[config.mk]
export PLATFORM = asap7
export DESIGN_NAME = timeout_scanner
export DESIGN_NICKNAME = d
export VERILOG_FILES = /design/src/rtl/timeout_scanner.sv
export SDC_FILE = /design/constraint.sdc
export NUM_CORES = 1
export LEC_CHECK = 0
export BUFFER_PORTS_ARGS = -buffer_cell BUFx2_ASAP7_75t_R
export CAP_MARGIN = 20
export CORE_MARGIN = 2
export CORE_UTILIZATION = 51
export CORNER = BC
export CTS_CLUSTER_DIAMETER = 40
export CTS_CLUSTER_SIZE = 10
export DETAILED_ROUTE_END_ITERATION = 7
export PLACE_DENSITY = 0.81
export SLEW_MARGIN = 25
export SYNTH_ARGS = -nofsm -noshare
export SYNTH_HDL_FRONTEND = slang
export SYNTH_SLANG_ARGS = --single-unit
[constraint.sdc]
# times in ps, capacitances in fF
create_clock -name clk -period 390 [get_ports clk]
set_clock_uncertainty 15 [all_clocks]
set_input_delay 58.5 -clock clk [delete_from_list [all_inputs] [get_ports clk]]
set_output_delay 58.5 -clock clk [all_outputs]
set_load 10 [all_outputs]
[src/rtl/timeout_scanner.sv]
// Per-flow retransmit deadline table with a round-robin scanner that reports expired flows.
// Optional macro TIMEOUT_EXP_BACKOFF_EN adds a per-flow 2-bit exponential backoff on the timer amount.
module timeout_scanner #(
  parameter int FLOW_CNT  = 16,
  parameter int FLOW_ID_W = 4,
  parameter int TIME_W    = 32,
  parameter int TIMER_W   = 16
) (
  input  logic                 clk,
  input  logic                 rst_n,
  input  logic [TIME_W-1:0]    now,
  input  logic                 set_valid,
  input  logic [FLOW_ID_W-1:0] set_fid,
  input  logic [TIMER_W-1:0]   set_amnt,
  input  logic                 clr_valid,
  input  logic [FLOW_ID_W-1:0] clr_fid,
  output logic                 to_valid,
  input  logic                 to_ready,
  output logic [FLOW_ID_W-1:0] to_fid,
  output logic [TIME_W-1:0]    to_now
);

  // Timeout handshake: to_valid is raised once per detected event and held, with
  // to_fid/to_now stable, until the cycle where to_valid && to_ready transfers it.
  typedef enum logic {SCAN, EMIT} state_t;

  state_t               state;
  logic [FLOW_ID_W-1:0] ptr;
  logic [FLOW_CNT-1:0]  armed;
  logic [TIME_W-1:0]    deadline [FLOW_CNT];
  logic [TIME_W-1:0]    set_amt_eff;
  logic [TIME_W-1:0]    set_deadline;
  logic [TIME_W-1:0]    ptr_diff;
  logic                 ptr_hit;
  logic                 handshake;

`ifdef TIMEOUT_EXP_BACKOFF_EN
  logic [1:0]           backoff [FLOW_CNT];
  logic [TIMER_W+2:0]   amt_shifted;

  assign amt_shifted = {3'b000, set_amnt} << backoff[set_fid];
  assign set_amt_eff = TIME_W'(amt_shifted);
`else
  assign set_amt_eff = TIME_W'(set_amnt);
`endif

  assign set_deadline = now + set_amt_eff;

  // Wrap-safe compare: expired when now is at or past the deadline within half the time range.
  assign ptr_diff  = now - deadline[ptr];
  assign ptr_hit   = armed[ptr] && !ptr_diff[TIME_W-1]
                     && !(set_valid && set_fid == ptr)
                     && !(clr_valid && clr_fid == ptr);
  assign handshake = (state == EMIT) && to_ready;

  always_ff @(posedge clk or negedge rst_n) begin
    if (!rst_n) begin
      state    <= SCAN;
      ptr      <= '0;
      armed    <= '0;
      to_valid <= 1'b0;
      to_fid   <= '0;
      to_now   <= '0;
      for (int i = 0; i < FLOW_CNT; i++) deadline[i] <= '0;
    end else begin
      case (state)
        SCAN: begin
          ptr <= ptr + 1'b1;
          if (ptr_hit) begin
            to_fid   <= ptr;
            to_now   <= now;
            to_valid <= 1'b1;
            state    <= EMIT;
          end
        end
        EMIT: begin
          if (to_ready) begin
            to_valid <= 1'b0;
            ptr      <= to_fid + 1'b1;
            state    <= SCAN;
          end
        end
        default: state <= SCAN;
      endcase
      // Later assignments win: handshake disarm, then clear, then set.
      if (handshake) armed[to_fid] <= 1'b0;
      if (clr_valid) armed[clr_fid] <= 1'b0;
      if (set_valid) begin
        armed[set_fid]    <= 1'b1;
        deadline[set_fid] <= set_deadline;
      end
    end
  end

`ifdef TIMEOUT_EXP_BACKOFF_EN
  always_ff @(posedge clk or negedge rst_n) begin
    if (!rst_n) begin
      for (int i = 0; i < FLOW_CNT; i++) backoff[i] <= 2'd0;
    end else begin
      if (handshake && backoff[to_fid] != 2'd3) backoff[to_fid] <= backoff[to_fid] + 2'd1;
      if (clr_valid) backoff[clr_fid] <= 2'd0;
    end
  end
`endif

endmodule

==> impl_results.html, run 1 <==
<table>
<tr><th>Metric</th><th>Value</th></tr>
<tr><th colspan="2">Status</th></tr>
<tr><td>Status</td><td>complete, but fails checks</td></tr>
<tr><td>Violations in the final reports</td><td>setup timing</td></tr>
<tr><th colspan="2">CTS</th></tr>
<tr><td>CTS tree</td><td>done</td></tr>
<tr><td>Cell chosen for the clock root</td><td>BUFx8</td></tr>
<tr><td>Largest buffer count on any clock path</td><td>3</td></tr>
<tr><td>Count of H-tree levels built during CTS</td><td>3</td></tr>
<tr><td>Number of buffers created by CTS</td><td>66</td></tr>
<tr><td>Sink count of the clock tree</td><td>570</td></tr>
<tr><td>Clock-pin transition on the worst setup and hold timing paths</td><td>9 ps</td></tr>
<tr><td>Clock latency on the worst-skew pair</td><td>76 ps</td></tr>
<tr><th colspan="2">Finish</th></tr>
<tr><td>Final Instance Count excl. Fillers</td><td>4358</td></tr>
<tr><td>Fraction of final layout cells sized beyond drive strength 1</td><td>0.3625</td></tr>
<tr><td>Number of diodes added for antenna fixing</td><td>0</td></tr>
<tr><td>Final net count</td><td>4139</td></tr>
<tr><td>Number of inserted filler cells in the final layout</td><td>4250</td></tr>
<tr><td>Final design utilization</td><td>0.5952</td></tr>
<tr><td>Area delta synth-&gt;final</td><td>15.05%</td></tr>
<tr><th colspan="2">STA</th></tr>
<tr><td>Post-route setup slack</td><td>-57.12 ps</td></tr>
<tr><td>Post-route fraction of the period consumed by the critical path</td><td>1.146</td></tr>
<tr><td>Highest attainable clock frequency</td><td>2237 MHz</td></tr>
<tr><td>Unrepaired setup endpoints after global routing</td><td>yes</td></tr>
<tr><td>Slew at the pin closest to its max-slew limit</td><td>190.2 ps</td></tr>
<tr><td>Hold WS</td><td>3.579 ps</td></tr>
<tr><td>Final-report hold violation count</td><td>0</td></tr>
<tr><td>Slew margin rel.</td><td>0.4056</td></tr>
<tr><td>Final count of pins violating max slew</td><td>0</td></tr>
<tr><td>Clock period minus final worst setup slack</td><td>447.1 ps</td></tr>
<tr><td>Final count of negative-setup-slack endpoints</td><td>38</td></tr>
<tr><th colspan="2">Floorplanning</th></tr>
<tr><td>Chip Width</td><td>34.35 um</td></tr>
<tr><td>Top-level port count</td><td>98</td></tr>
<tr><td>Die area</td><td>1180 um2</td></tr>
<tr><td>Number of cell rows</td><td>111</td></tr>
<tr><td>Die Y</td><td>34.35 um</td></tr>
<tr><td>Core area</td><td>907.9 um2</td></tr>
<tr><td>Initial core utilization</td><td>0.5173</td></tr>
<tr><th colspan="2">Synth</th></tr>
<tr><td>Per-instance average area after synthesis</td><td>0.1406 um2</td></tr>
<tr><td>Synthesized instance count</td><td>3340</td></tr>
<tr><td>Dominant cell type by area after synthesis</td><td>DFFASRHQNx1</td></tr>
<tr><td>Library cell with the highest instance count after synthesis</td><td>NAND2x1</td></tr>
<tr><td>Netlist area before placement</td><td>469.7 um2</td></tr>
<tr><td>Flop and latch count out of synthesis</td><td>570</td></tr>
<tr><td>Area fraction of the dominant cell type after synthesis</td><td>0.4600</td></tr>
<tr><td>Count of warnings emitted by yosys</td><td>1</td></tr>
<tr><td>Synth top area cells</td><td>DFFASRHQNx1 46%, OA21x2 12%, NAND2x1 11%</td></tr>
<tr><td>Most used DFF post-synth</td><td>DFFASRHQNx1</td></tr>
<tr><td>Top cells by count, synth</td><td>608 x NAND2x1, 570 x DFFASRHQNx1, 531 x OA21x2</td></tr>
<tr><td>Post-synthesis async set-or-reset flop share</td><td>1.000</td></tr>
<tr><td>Sequential area share after synthesis</td><td>0.4600</td></tr>
<tr><td>Count of different cell masters after synthesis</td><td>47</td></tr>
<tr><th colspan="2">Routing</th></tr>
<tr><td>Length of routed M3 wiring</td><td>5947 um</td></tr>
<tr><td>Sum of M4 wire segment lengths after detailed routing</td><td>1940 um</td></tr>
<tr><td>Routed vias/inst</td><td>7.986</td></tr>
<tr><td>WL per Instance</td><td>2.706 um</td></tr>
<tr><td>Number of DRC markers after the initial detailed-route iteration</td><td>966</td></tr>
<tr><td>Wire length on M2</td><td>3552 um</td></tr>
<tr><td>DRT antenna net count</td><td>0</td></tr>
<tr><td>Drt total wl</td><td>11790 um</td></tr>
<tr><td>Number of vias in the routed layout</td><td>34800</td></tr>
<tr><td>Residual DRC</td><td>0</td></tr>
<tr><td>Number of detailed-route iterations in the first pass</td><td>4</td></tr>
<tr><th colspan="2">Job</th></tr>
<tr><td>Number of maximum-capacitance constraint violations</td><td>0</td></tr>
<tr><th colspan="2">Placed design</th></tr>
<tr><td>Placed Instances</td><td>4226</td></tr>
<tr><td>DP Worst Slack</td><td>-74.21 ps</td></tr>
<tr><td>Placer congestion estimate</td><td>0.5979</td></tr>
<tr><td>Number of port buffers</td><td>97</td></tr>
<tr><td>Detailed Place HPWL</td><td>7759 um</td></tr>
<tr><th colspan="2">Power and ir drop</th></tr>
<tr><td>Leakage component of the power</td><td>293.7 nW</td></tr>
<tr><td>Pwr per Cell Area</td><td>22350 nW/um2</td></tr>
<tr><td>Post-layout total power</td><td>0.01208 W</td></tr>
<tr><td>IR Drop Worst-Case VDD</td><td>0.008386 V</td></tr>
<tr><th colspan="2">Setup path</th></tr>
<tr><td>Worst setup path category</td><td>reg -&gt; reg</td></tr>
<tr><td>CP max FO</td><td>26</td></tr>
<tr><td>Critical Path Sink Type</td><td>register</td></tr>
<tr><td>Kind of start point of the critical path</td><td>register</td></tr>
<tr><td>Setup slack, reg-to-reg</td><td>-57 ps</td></tr>
<tr><td>Data required, critical path</td><td>442 ps</td></tr>
<tr><td>Critical path data arrival time</td><td>499 ps</td></tr>
<tr><th colspan="2">Hold path</th></tr>
<tr><td>Classification of the worst-slack hold path</td><td>in -&gt; async</td></tr>
<tr><th colspan="2">GRT</th></tr>
<tr><td>Largest net degree at the start of global routing</td><td>93</td></tr>
<tr><td>Vias in the first global route</td><td>30340</td></tr>
<tr><td>Overflow left after global routing</td><td>0</td></tr>
<tr><td>All-layer global routing usage</td><td>0.1162</td></tr>
<tr><td>First-pass GRT wire length</td><td>17550 um</td></tr>
</table>
## through the flow
step           area, um2  TNS (ps)
2_1_floorplan      496.6     -2478
3_3_place_gp       512.2    -16422
3_5_place_dp       512.2    -15891
4_1_cts            539.3     -1701
5_1_grt            540.4     -2220
6_report           540.4     -2027
## final timing paths
| check | from | endpoint | depth (start not counted) |
|---|---|---|---|
| max in group asynchronous | rst_n | deadline[288] | 4 |
| worst max register to register | ptr[1] | to_now[20] | 16 |
| worst max-delay path | ptr[1] | to_now[20] | 16 |
| worst min-delay path | rst_n | deadline[370] | 3 |
| min in group clk | now[9] | to_now[9] | 3 |
| worst min register to register | armed[13] | armed[13] | 1 |
## worst max-delay path: stages (launching register included)
cell         delay (ps)
DFFASRHQNx1          45
BUFx6f               21
BUFx12f              19
BUFx6f               22
NAND2x1               7
OA211x2              26
OA33x2               30
AND2x2               18
XNOR2x2              22
NAND3x1               8
OR4x1                34
OR3x1                25
OAI22x1              19
OA211x2              37
NOR2x2               19
BUFx6f               20
OA21x2               22
## final cells by class
class	instances	area [um2]	share of cell area
multi-input cells	2193	219.9	0.4069
clock buffers	68	20.50	0.03794
flip-flops and latches	570	216.1	0.3999
tie cells	570	24.93	0.04614
well taps	278	8.106	0.01500
clock inverters	5	1.254	0.002320
repair buffers	375	36.48	0.06751
inverters	299	13.14	0.02431
## timing repair
| action | 4_1_cts | 5_1_grt |
|---|---|---|
| cloned | 4 | 1 |
| resized for setup | 20 | 17 |
| hold endpoints to repair | 71 | 1 |
| pin swaps | 5 | 10 |
| setup endpoints to repair | 67 | 70 |
| setup buffers | 3 | 0 |
| hold buffers | 49 | 1 |
## power breakdown
group	switching, W	total, W	leakage [nW]	internal, W
sequential	0.000421	0.00341	70.1	0.00298
combinational	0.00296	0.00624	202	0.00327
clock	0.000938	0.00243	21.5	0.00150
total	0.00432	0.0121	294	0.00776
## routing by layer
metal	vias to the layer above	GRT usage	share of wire
M7	-	0	0
M6	0	0	0.00025
M5	4	0.02456	0.029
M4	249	0.03191	0.16
M3	3291	0.2449	0.50
M2	19210	0.2657	0.30
M1	12050	-	-
## cell usage in the layout, fill, tap and decap left out, drive strengths merged, types with 7 or more instances in the layout
cell / synthesis / final
AND2: 114 / 114
AND3: 58 / 58
AND4: 7 / 7
AO21: 240 / 240
AO22: 8 / 8
AO221: 9 / 9
AO32: 10 / 10
AOI21: 7 / 7
AOI22: 10 / 10
BUF: 278 / 443
DFFASRHQN: 570 / 570
INV: 299 / 302
MAJ: 23 / 23
NAND2: 608 / 608
NAND3: 8 / 8
NOR2: 31 / 31
OA21: 531 / 531
OA211: 218 / 218
OA33: 14 / 14
OAI21: 24 / 24
OR2: 32 / 32
OR3: 130 / 130
OR4: 10 / 10
TIEHI: 1 / 570
XNOR2: 48 / 49
XOR2: 20 / 20
## flip-flops by register name, summed over array words and instances, names as in the netlist
| signal | cells |
|---|---|
| deadline | 512 |
| to_now | 32 |
| armed | 16 |
| ptr | 4 |
| to_fid | 4 |
| state | 1 |
| to_valid | 1 |
## cells by family after synthesis
| family | Yosys count | share of synthesized area |
|---|---|---|
| AND/OR/NAND/NOR | 1008 | 0.1906 |
| buffers and inverters | 577 | 0.07354 |
| other | 1 | 0.00009312 |
| XOR/XNOR | 68 | 0.02325 |
| adder cells (fa/ha/maj) | 26 | 0.007729 |
| AO/OA/AOI/OAI | 1090 | 0.2447 |
| flip-flops | 570 | 0.4600 |
No activity file was read; power rests on OpenSTA's default activity.
==> inputs of run 2 (changes only) <==
--- a/config.mk
+++ b/config.mk
@@ -7,6 +7,7 @@
 export LEC_CHECK = 0
 export BUFFER_PORTS_ARGS = -buffer_cell BUFx2_ASAP7_75t_R
 export CAP_MARGIN = 20
+export CORE_ASPECT_RATIO = 0.9
 export CORE_MARGIN = 2
 export CORE_UTILIZATION = 51
 export CORNER = BC
==> impl_results.html, run 2 (same netlist as run 1, synthesis figures left out) <==
<table>
<tr><th>Metric</th><th>Value</th></tr>
<tr><th colspan="2">Routing</th></tr>
<tr><td>WL per Instance</td><td>2.699 um</td></tr>
<tr><td>Number of vias in the routed layout</td><td>35140</td></tr>
<tr><td>Residual DRC</td><td>0</td></tr>
<tr><td>Number of detailed-route iterations in the first pass</td><td>4</td></tr>
<tr><td>Sum of M4 wire segment lengths after detailed routing</td><td>1994 um</td></tr>
<tr><td>DRT antenna net count</td><td>0</td></tr>
<tr><td>Drt total wl</td><td>11680 um</td></tr>
<tr><td>Number of DRC markers after the initial detailed-route iteration</td><td>1081</td></tr>
<tr><td>Top Layer Used</td><td>M6</td></tr>
<tr><td>Routed vias/inst</td><td>8.118</td></tr>
<tr><td>Length of routed M3 wiring</td><td>5736 um</td></tr>
<tr><td>Wire length on M2</td><td>3624 um</td></tr>
<tr><th colspan="2">Finish</th></tr>
<tr><td>Fraction of final layout cells sized beyond drive strength 1</td><td>0.3593</td></tr>
<tr><td>Area delta synth-&gt;final</td><td>14.50%</td></tr>
<tr><td>Most common cell after layout, fill and taps aside</td><td>NAND2x1</td></tr>
<tr><td>Final Instance Count excl. Fillers</td><td>4329</td></tr>
<tr><td>Top reg by flops</td><td>deadline</td></tr>
<tr><td>Max reg flops</td><td>512</td></tr>
<tr><td>Number of diodes added for antenna fixing</td><td>0</td></tr>
<tr><td>Leading registers by flop count</td><td>deadline (512), to_now (32), armed (16)</td></tr>
<tr><td>Most used cells in the layout excluding fill and tap cells</td><td>605 x NAND2x1, 570 x DFFASRHQNx1, 570 x TIEHIx1</td></tr>
<tr><td>Final net count</td><td>4124</td></tr>
<tr><th colspan="2">GRT</th></tr>
<tr><td>Largest net degree at the start of global routing</td><td>70</td></tr>
<tr><td>First-pass GRT wire length</td><td>17420 um</td></tr>
<tr><td>Vias in the first global route</td><td>30430</td></tr>
<tr><td>Overflow left after global routing</td><td>0</td></tr>
<tr><td>All-layer global routing usage</td><td>0.1148</td></tr>
<tr><th colspan="2">CTS</th></tr>
<tr><td>Cell chosen for the clock root</td><td>BUFx8</td></tr>
<tr><td>Number of buffers created by CTS</td><td>66</td></tr>
<tr><td>Sink count of the clock tree</td><td>570</td></tr>
<tr><td>Count of H-tree levels built during CTS</td><td>3</td></tr>
<tr><td>Clock-pin transition on the worst setup and hold timing paths</td><td>9 ps</td></tr>
<tr><td>Largest buffer count on any clock path</td><td>3</td></tr>
<tr><td>CTS tree</td><td>done</td></tr>
<tr><td>Clock latency on the worst-skew pair</td><td>75 ps</td></tr>
<tr><th colspan="2">STA</th></tr>
<tr><td>Clock period minus final worst setup slack</td><td>451.9 ps</td></tr>
<tr><td>Slew margin rel.</td><td>0.4615</td></tr>
<tr><td>Final count of negative-setup-slack endpoints</td><td>38</td></tr>
<tr><td>Final sum of negative setup slack</td><td>-2109 ps</td></tr>
<tr><td>Highest attainable clock frequency</td><td>2213 MHz</td></tr>
<tr><td>Post-route setup slack</td><td>-61.91 ps</td></tr>
<tr><td>Post-route fraction of the period consumed by the critical path</td><td>1.159</td></tr>
<tr><td>Final count of pins violating max slew</td><td>0</td></tr>
<tr><td>Unrepaired setup endpoints after global routing</td><td>yes</td></tr>
<tr><td>Final-report hold violation count</td><td>0</td></tr>
<tr><td>Slew at the pin closest to its max-slew limit</td><td>172.3 ps</td></tr>
<tr><th colspan="2">Floorplanning</th></tr>
<tr><td>Die area</td><td>1180 um2</td></tr>
<tr><td>Number of cell rows</td><td>106</td></tr>
<tr><td>Die Y</td><td>32.79 um</td></tr>
<tr><td>Top-level port count</td><td>98</td></tr>
<tr><td>Core area</td><td>913.4 um2</td></tr>
<tr><td>Chip Width</td><td>35.99 um</td></tr>
<tr><td>Initial core utilization</td><td>0.5142</td></tr>
<tr><th colspan="2">Setup path</th></tr>
<tr><td>Critical path data arrival time</td><td>502 ps</td></tr>
<tr><td>Data required, critical path</td><td>440 ps</td></tr>
<tr><td>Kind of start point of the critical path</td><td>register</td></tr>
<tr><td>CP max FO</td><td>32</td></tr>
<tr><td>Critical Path Sink Type</td><td>register</td></tr>
<tr><td>Worst setup path category</td><td>reg -&gt; reg</td></tr>
<tr><th colspan="2">Placed design</th></tr>
<tr><td>Number of port buffers</td><td>97</td></tr>
<tr><td>Detailed Place HPWL</td><td>7662 um</td></tr>
<tr><td>Placed Instances</td><td>4212</td></tr>
<tr><td>Placer congestion estimate</td><td>0.5759</td></tr>
<tr><th colspan="2">Hold path</th></tr>
<tr><td>Classification of the worst-slack hold path</td><td>in -&gt; async</td></tr>
<tr><th colspan="2">Power and ir drop</th></tr>
<tr><td>IR Drop Worst-Case VDD</td><td>0.01225 V</td></tr>
<tr><td>Leakage component of the power</td><td>292.8 nW</td></tr>
<tr><td>Pwr per Cell Area</td><td>22270 nW/um2</td></tr>
<tr><th colspan="2">Job</th></tr>
<tr><td>Number of maximum-capacitance constraint violations</td><td>0</td></tr>
<tr><th colspan="2">Status</th></tr>
<tr><td>Status</td><td>complete, but fails checks</td></tr>
<tr><td>Violations in the final reports</td><td>setup timing</td></tr>
</table>
## run 2: worst paths after layout
kind	start	end	slack, ps	depth (start not counted)
worst min register to register	armed[15]	armed[15]	23	1
worst max-delay path	ptr[0]	to_now[16]	-62	16
min in group clk	now[19]	to_now[19]	5	3
worst min-delay path	rst_n	deadline[481]	4	3
worst max register to register	ptr[0]	to_now[16]	-62	16
max in group asynchronous	rst_n	deadline[226]	222	5
## run 2: what timing repair did
action / CTS / global route
hold buffers: 41 / 0
hold endpoints to repair: 122 / 0
endpoints found under the setup margin: 38 / 96
setup buffers: 2 / 2
pin swaps: 2 / 9
gates resized for setup: 16 / 14
gates cloned: 0 / 1
## run 2: report_power, final
part           internal (W)  switching (W)  total, W
logic               0.00323        0.00294   0.00617
registers           0.00298       0.000419   0.00340
clock network       0.00150       0.000905   0.00240
total               0.00772        0.00426    0.0120
## run 2: layer usage
layer,track usage,up-vias
M7,0,-
M6,0,0
M5,0.02030,8
M4,0.02686,274
M3,0.2361,3370
M2,0.2770,19470
M1,-,12020
## run 2: area by class of cell
| type | instances | area [um2] |
|---|---|---|
| clock buffers | 69 | 20.82 |
| clock inverters | 2 | 0.2916 |
| well taps | 266 | 7.757 |
| fillers | 4249 | 375.6 |
| tie cells | 570 | 24.93 |
| repair buffers | 360 | 34.83 |
| inverters | 299 | 13.12 |
| multi-input cells | 2193 | 220.0 |
| flip-flops and latches | 570 | 216.1 |
## run 2: worst max-delay path, cell delays in order (launching register included)
cell and delay, ps:
DFFASRHQNx1 47, BUFx6f 21, BUFx10 23, NAND2x2 18, OA211x2 21, OR3x1 15
BUFx3 15, NAND3x1 6, AND4x1 15, OR5x1 32, OR4x1 33, OR3x1 25
OAI22x1 18, OA211x2 36, NOR2x2 20, BUFx6f 21, OA21x2 24
## run 2: stage by stage
stage | worst slack (ps) | util | hold WS [ps] | area [um2] | power (W)
final | -61.91 | 0.5888 | 3.835 | 537.8 | 0.01198
after global routing | -62.36 | 0.5888 | 0.5288 | 537.8 | 0.01226
after CTS | -44.58 | 0.5879 | 0.2878 | 537.0 | 0.01189
after detailed placement | -72.13 | 0.5602 | 23.30 | 511.7 | 0.009430
after global placement | -77.57 | 0.5602 | 23.09 | 511.7 | 0.009371
after floorplan | -34.57 | - | 22.08 | 496.6 | 0.008418
==> inputs of run 3 (changes only) <==
--- a/config.mk
+++ b/config.mk
@@ -11,10 +11,10 @@
 export CORE_MARGIN = 2
 export CORE_UTILIZATION = 51
 export CORNER = BC
-export CTS_CLUSTER_DIAMETER = 40
 export CTS_CLUSTER_SIZE = 10
 export DETAILED_ROUTE_END_ITERATION = 7
 export PLACE_DENSITY = 0.81
+export REMOVE_ABC_BUFFERS = 1
 export SLEW_MARGIN = 25
 export SYNTH_ARGS = -nofsm -noshare
 export SYNTH_HDL_FRONTEND = slang
==> impl_results.html, run 3 (same netlist as run 1, synthesis figures left out) <==
<table>
<tr><th>Metric</th><th>Value</th></tr>
<tr><th colspan="2">Setup path</th></tr>
<tr><td>Setup slack, reg-to-reg</td><td>-57 ps</td></tr>
<tr><td>Critical Path Sink Type</td><td>register</td></tr>
<tr><td>CP max FO</td><td>22</td></tr>
<tr><td>Kind of start point of the critical path</td><td>register</td></tr>
<tr><td>Worst setup path category</td><td>reg -&gt; reg</td></tr>
<tr><td>R2R Path End</td><td>to_now[3]</td></tr>
<tr><td>Critical path data arrival time</td><td>488 ps</td></tr>
<tr><td>Data required, critical path</td><td>431 ps</td></tr>
<tr><td>Reg-to-Reg Start</td><td>ptr[0]</td></tr>
<tr><td>FF-to-FF path depth</td><td>16</td></tr>
<tr><th colspan="2">Finish</th></tr>
<tr><td>Most used cells in the layout excluding fill and tap cells</td><td>604 x NAND2x1, 570 x DFFASRHQNx1, 570 x TIEHIx1</td></tr>
<tr><td>Max reg flops</td><td>512</td></tr>
<tr><td>Fraction of final layout cells sized beyond drive strength 1</td><td>0.3641</td></tr>
<tr><td>Top reg by flops</td><td>deadline</td></tr>
<tr><td>Leading registers by flop count</td><td>deadline (512), to_now (32), armed (16)</td></tr>
<tr><td>Summed area of non-filler cells in the final layout</td><td>542.4 um2</td></tr>
<tr><td>Most common cell after layout, fill and taps aside</td><td>NAND2x1</td></tr>
<tr><td>Final net count</td><td>4145</td></tr>
<tr><td>Number of diodes added for antenna fixing</td><td>0</td></tr>
<tr><td>Area delta synth-&gt;final</td><td>15.48%</td></tr>
<tr><th colspan="2">STA</th></tr>
<tr><td>Post-route fraction of the period consumed by the critical path</td><td>1.147</td></tr>
<tr><td>Hold WS</td><td>5.335 ps</td></tr>
<tr><td>Post-route setup slack</td><td>-57.22 ps</td></tr>
<tr><td>Final count of negative-setup-slack endpoints</td><td>38</td></tr>
<tr><td>Unrepaired setup endpoints after global routing</td><td>yes</td></tr>
<tr><td>Highest attainable clock frequency</td><td>2236 MHz</td></tr>
<tr><td>Slew margin rel.</td><td>0.3403</td></tr>
<tr><td>Slew at the pin closest to its max-slew limit</td><td>211.1 ps</td></tr>
<tr><td>Clock period minus final worst setup slack</td><td>447.2 ps</td></tr>
<tr><td>Final count of pins violating max slew</td><td>0</td></tr>
<tr><td>Final-report hold violation count</td><td>0</td></tr>
<tr><th colspan="2">GRT</th></tr>
<tr><td>All-layer global routing usage</td><td>0.1204</td></tr>
<tr><td>Largest net degree at the start of global routing</td><td>82</td></tr>
<tr><td>First-pass GRT wire length</td><td>18070 um</td></tr>
<tr><td>Vias in the first global route</td><td>30740</td></tr>
<tr><td>Overflow left after global routing</td><td>0</td></tr>
<tr><th colspan="2">Floorplanning</th></tr>
<tr><td>Die Y</td><td>32.79 um</td></tr>
<tr><td>Core area</td><td>913.4 um2</td></tr>
<tr><td>Die area</td><td>1180 um2</td></tr>
<tr><td>Chip Width</td><td>35.99 um</td></tr>
<tr><td>Top-level port count</td><td>98</td></tr>
<tr><td>Initial core utilization</td><td>0.5142</td></tr>
<tr><td>Number of cell rows</td><td>106</td></tr>
<tr><th colspan="2">Routing</th></tr>
<tr><td>Wire length on M2</td><td>3792 um</td></tr>
<tr><td>Residual DRC</td><td>0</td></tr>
<tr><td>Sum of M4 wire segment lengths after detailed routing</td><td>2279 um</td></tr>
<tr><td>Routed vias/inst</td><td>8.200</td></tr>
<tr><td>WL per Instance</td><td>2.825 um</td></tr>
<tr><td>Number of vias in the routed layout</td><td>35670</td></tr>
<tr><td>DRT antenna net count</td><td>0</td></tr>
<tr><td>Number of detailed-route iterations in the first pass</td><td>6</td></tr>
<tr><td>Number of DRC markers after the initial detailed-route iteration</td><td>1128</td></tr>
<tr><td>Length of routed M3 wiring</td><td>5908 um</td></tr>
<tr><td>Drt total wl</td><td>12290 um</td></tr>
<tr><th colspan="2">Status</th></tr>
<tr><td>Status</td><td>complete, but fails checks</td></tr>
<tr><td>Violations in the final reports</td><td>setup timing</td></tr>
<tr><th colspan="2">Power and ir drop</th></tr>
<tr><td>Post-layout total power</td><td>0.01229 W</td></tr>
<tr><td>Pwr per Cell Area</td><td>22650 nW/um2</td></tr>
<tr><td>IR Drop Worst-Case VDD</td><td>0.01024 V</td></tr>
<tr><td>Leakage component of the power</td><td>297.7 nW</td></tr>
<tr><th colspan="2">CTS</th></tr>
<tr><td>Number of buffers created by CTS</td><td>66</td></tr>
<tr><td>Clock-pin transition on the worst setup and hold timing paths</td><td>9 ps</td></tr>
<tr><td>Largest buffer count on any clock path</td><td>3</td></tr>
<tr><td>CTS tree</td><td>done</td></tr>
<tr><td>Cell chosen for the clock root</td><td>BUFx8</td></tr>
<tr><td>Count of H-tree levels built during CTS</td><td>3</td></tr>
<tr><td>Clock latency on the worst-skew pair</td><td>75 ps</td></tr>
<tr><td>Sink count of the clock tree</td><td>570</td></tr>
<tr><th colspan="2">Hold path</th></tr>
<tr><td>Hold Path Cell Cnt</td><td>3</td></tr>
<tr><td>Start point of the worst min-delay path</td><td>now[10]</td></tr>
<tr><td>Classification of the worst-slack hold path</td><td>in -&gt; reg</td></tr>
<tr><td>Hold EP</td><td>to_now[10]</td></tr>
<tr><th colspan="2">Placed design</th></tr>
<tr><td>Placer congestion estimate</td><td>0.5902</td></tr>
<tr><td>Number of port buffers</td><td>97</td></tr>
<tr><td>Detailed Place HPWL</td><td>7845 um</td></tr>
<tr><td>DP Worst Slack</td><td>-75.07 ps</td></tr>
<tr><td>Area post-placement</td><td>509.8 um2</td></tr>
<tr><th colspan="2">Job</th></tr>
<tr><td>Number of maximum-capacitance constraint violations</td><td>0</td></tr>
</table>
[run 3: worst max-delay path by stage]
| stage | end | start | cells after the start |
|---|---|---|---|
| final | to_now[3] | ptr[0] | 16 |
| after global routing | to_valid | ptr[1] | 17 |
| after CTS | to_valid | ptr[0] | 18 |
| after detailed placement | deadline[348] | set_amnt[0] | 19 |
| after global placement | deadline[316] | set_amnt[0] | 19 |
| after floorplan | to_fid[0] | ptr[0] | 12 |
[run 3: metrics by stage]
stage | std cells | util | TNS, ps
floorplan | 3631 | - | -59317
global placement | 4201 | 0.5582 | -16986
detailed placement | 4201 | 0.5582 | -16893
CTS | 4338 | 0.5907 | -1149
global route | 4350 | 0.5939 | -1927
finish | 4350 | 0.5939 | -1950
[run 3: power breakdown]
group	switching [W]	internal (W)
combinational	0.00306	0.00341
clock	0.000916	0.00150
sequential	0.000417	0.00298
[run 3: per-layer routing]
metal | vias up | part of all wire | global-route usage
M5 | 10 | 0.024 | 0.02144
M6 | 0 | 0.00098 | 0
M4 | 285 | 0.19 | 0.03770
M1 | 12060 | - | -
M3 | 3637 | 0.48 | 0.2389
M7 | - | 0 | 0
M2 | 19680 | 0.31 | 0.2921
[run 3: area by class of cell]
| cell class | count | area, um2 |
|---|---|---|
| well taps | 266 | 7.757 |
| fillers | 4313 | 371.0 |
| inverters | 299 | 13.17 |
| clock buffers | 69 | 20.82 |
| tie cells | 570 | 24.93 |
| repair buffers | 378 | 38.81 |
| multi-input cells | 2196 | 220.6 |
| clock inverters | 2 | 0.2916 |
| flip-flops and latches | 570 | 216.1 |
[run 3: what timing repair did]
item                       CTS  global route
setup endpoints to repair   39           131
hold buffers                49             0
pin swaps                   19            57
cloned                       9             8
hold endpoints to repair    83             0
resized for setup           65            30
setup buffers                8             8
[run 3: worst max-delay path, cell delays in order (launching register included)]
cell         delay (ps)
DFFASRHQNx1          41
BUFx6f               19
BUFx6f               18
BUFx12f              16
OA211x2              35
OA33x2               30
AND2x2               18
XNOR2x1              14
OR5x1                34
OR4x1                35
OR3x1                25
OAI22x1              15
OA211x2              30
BUFx6f               18
BUFx12f              14
OR3x1                14
OA21x2               16
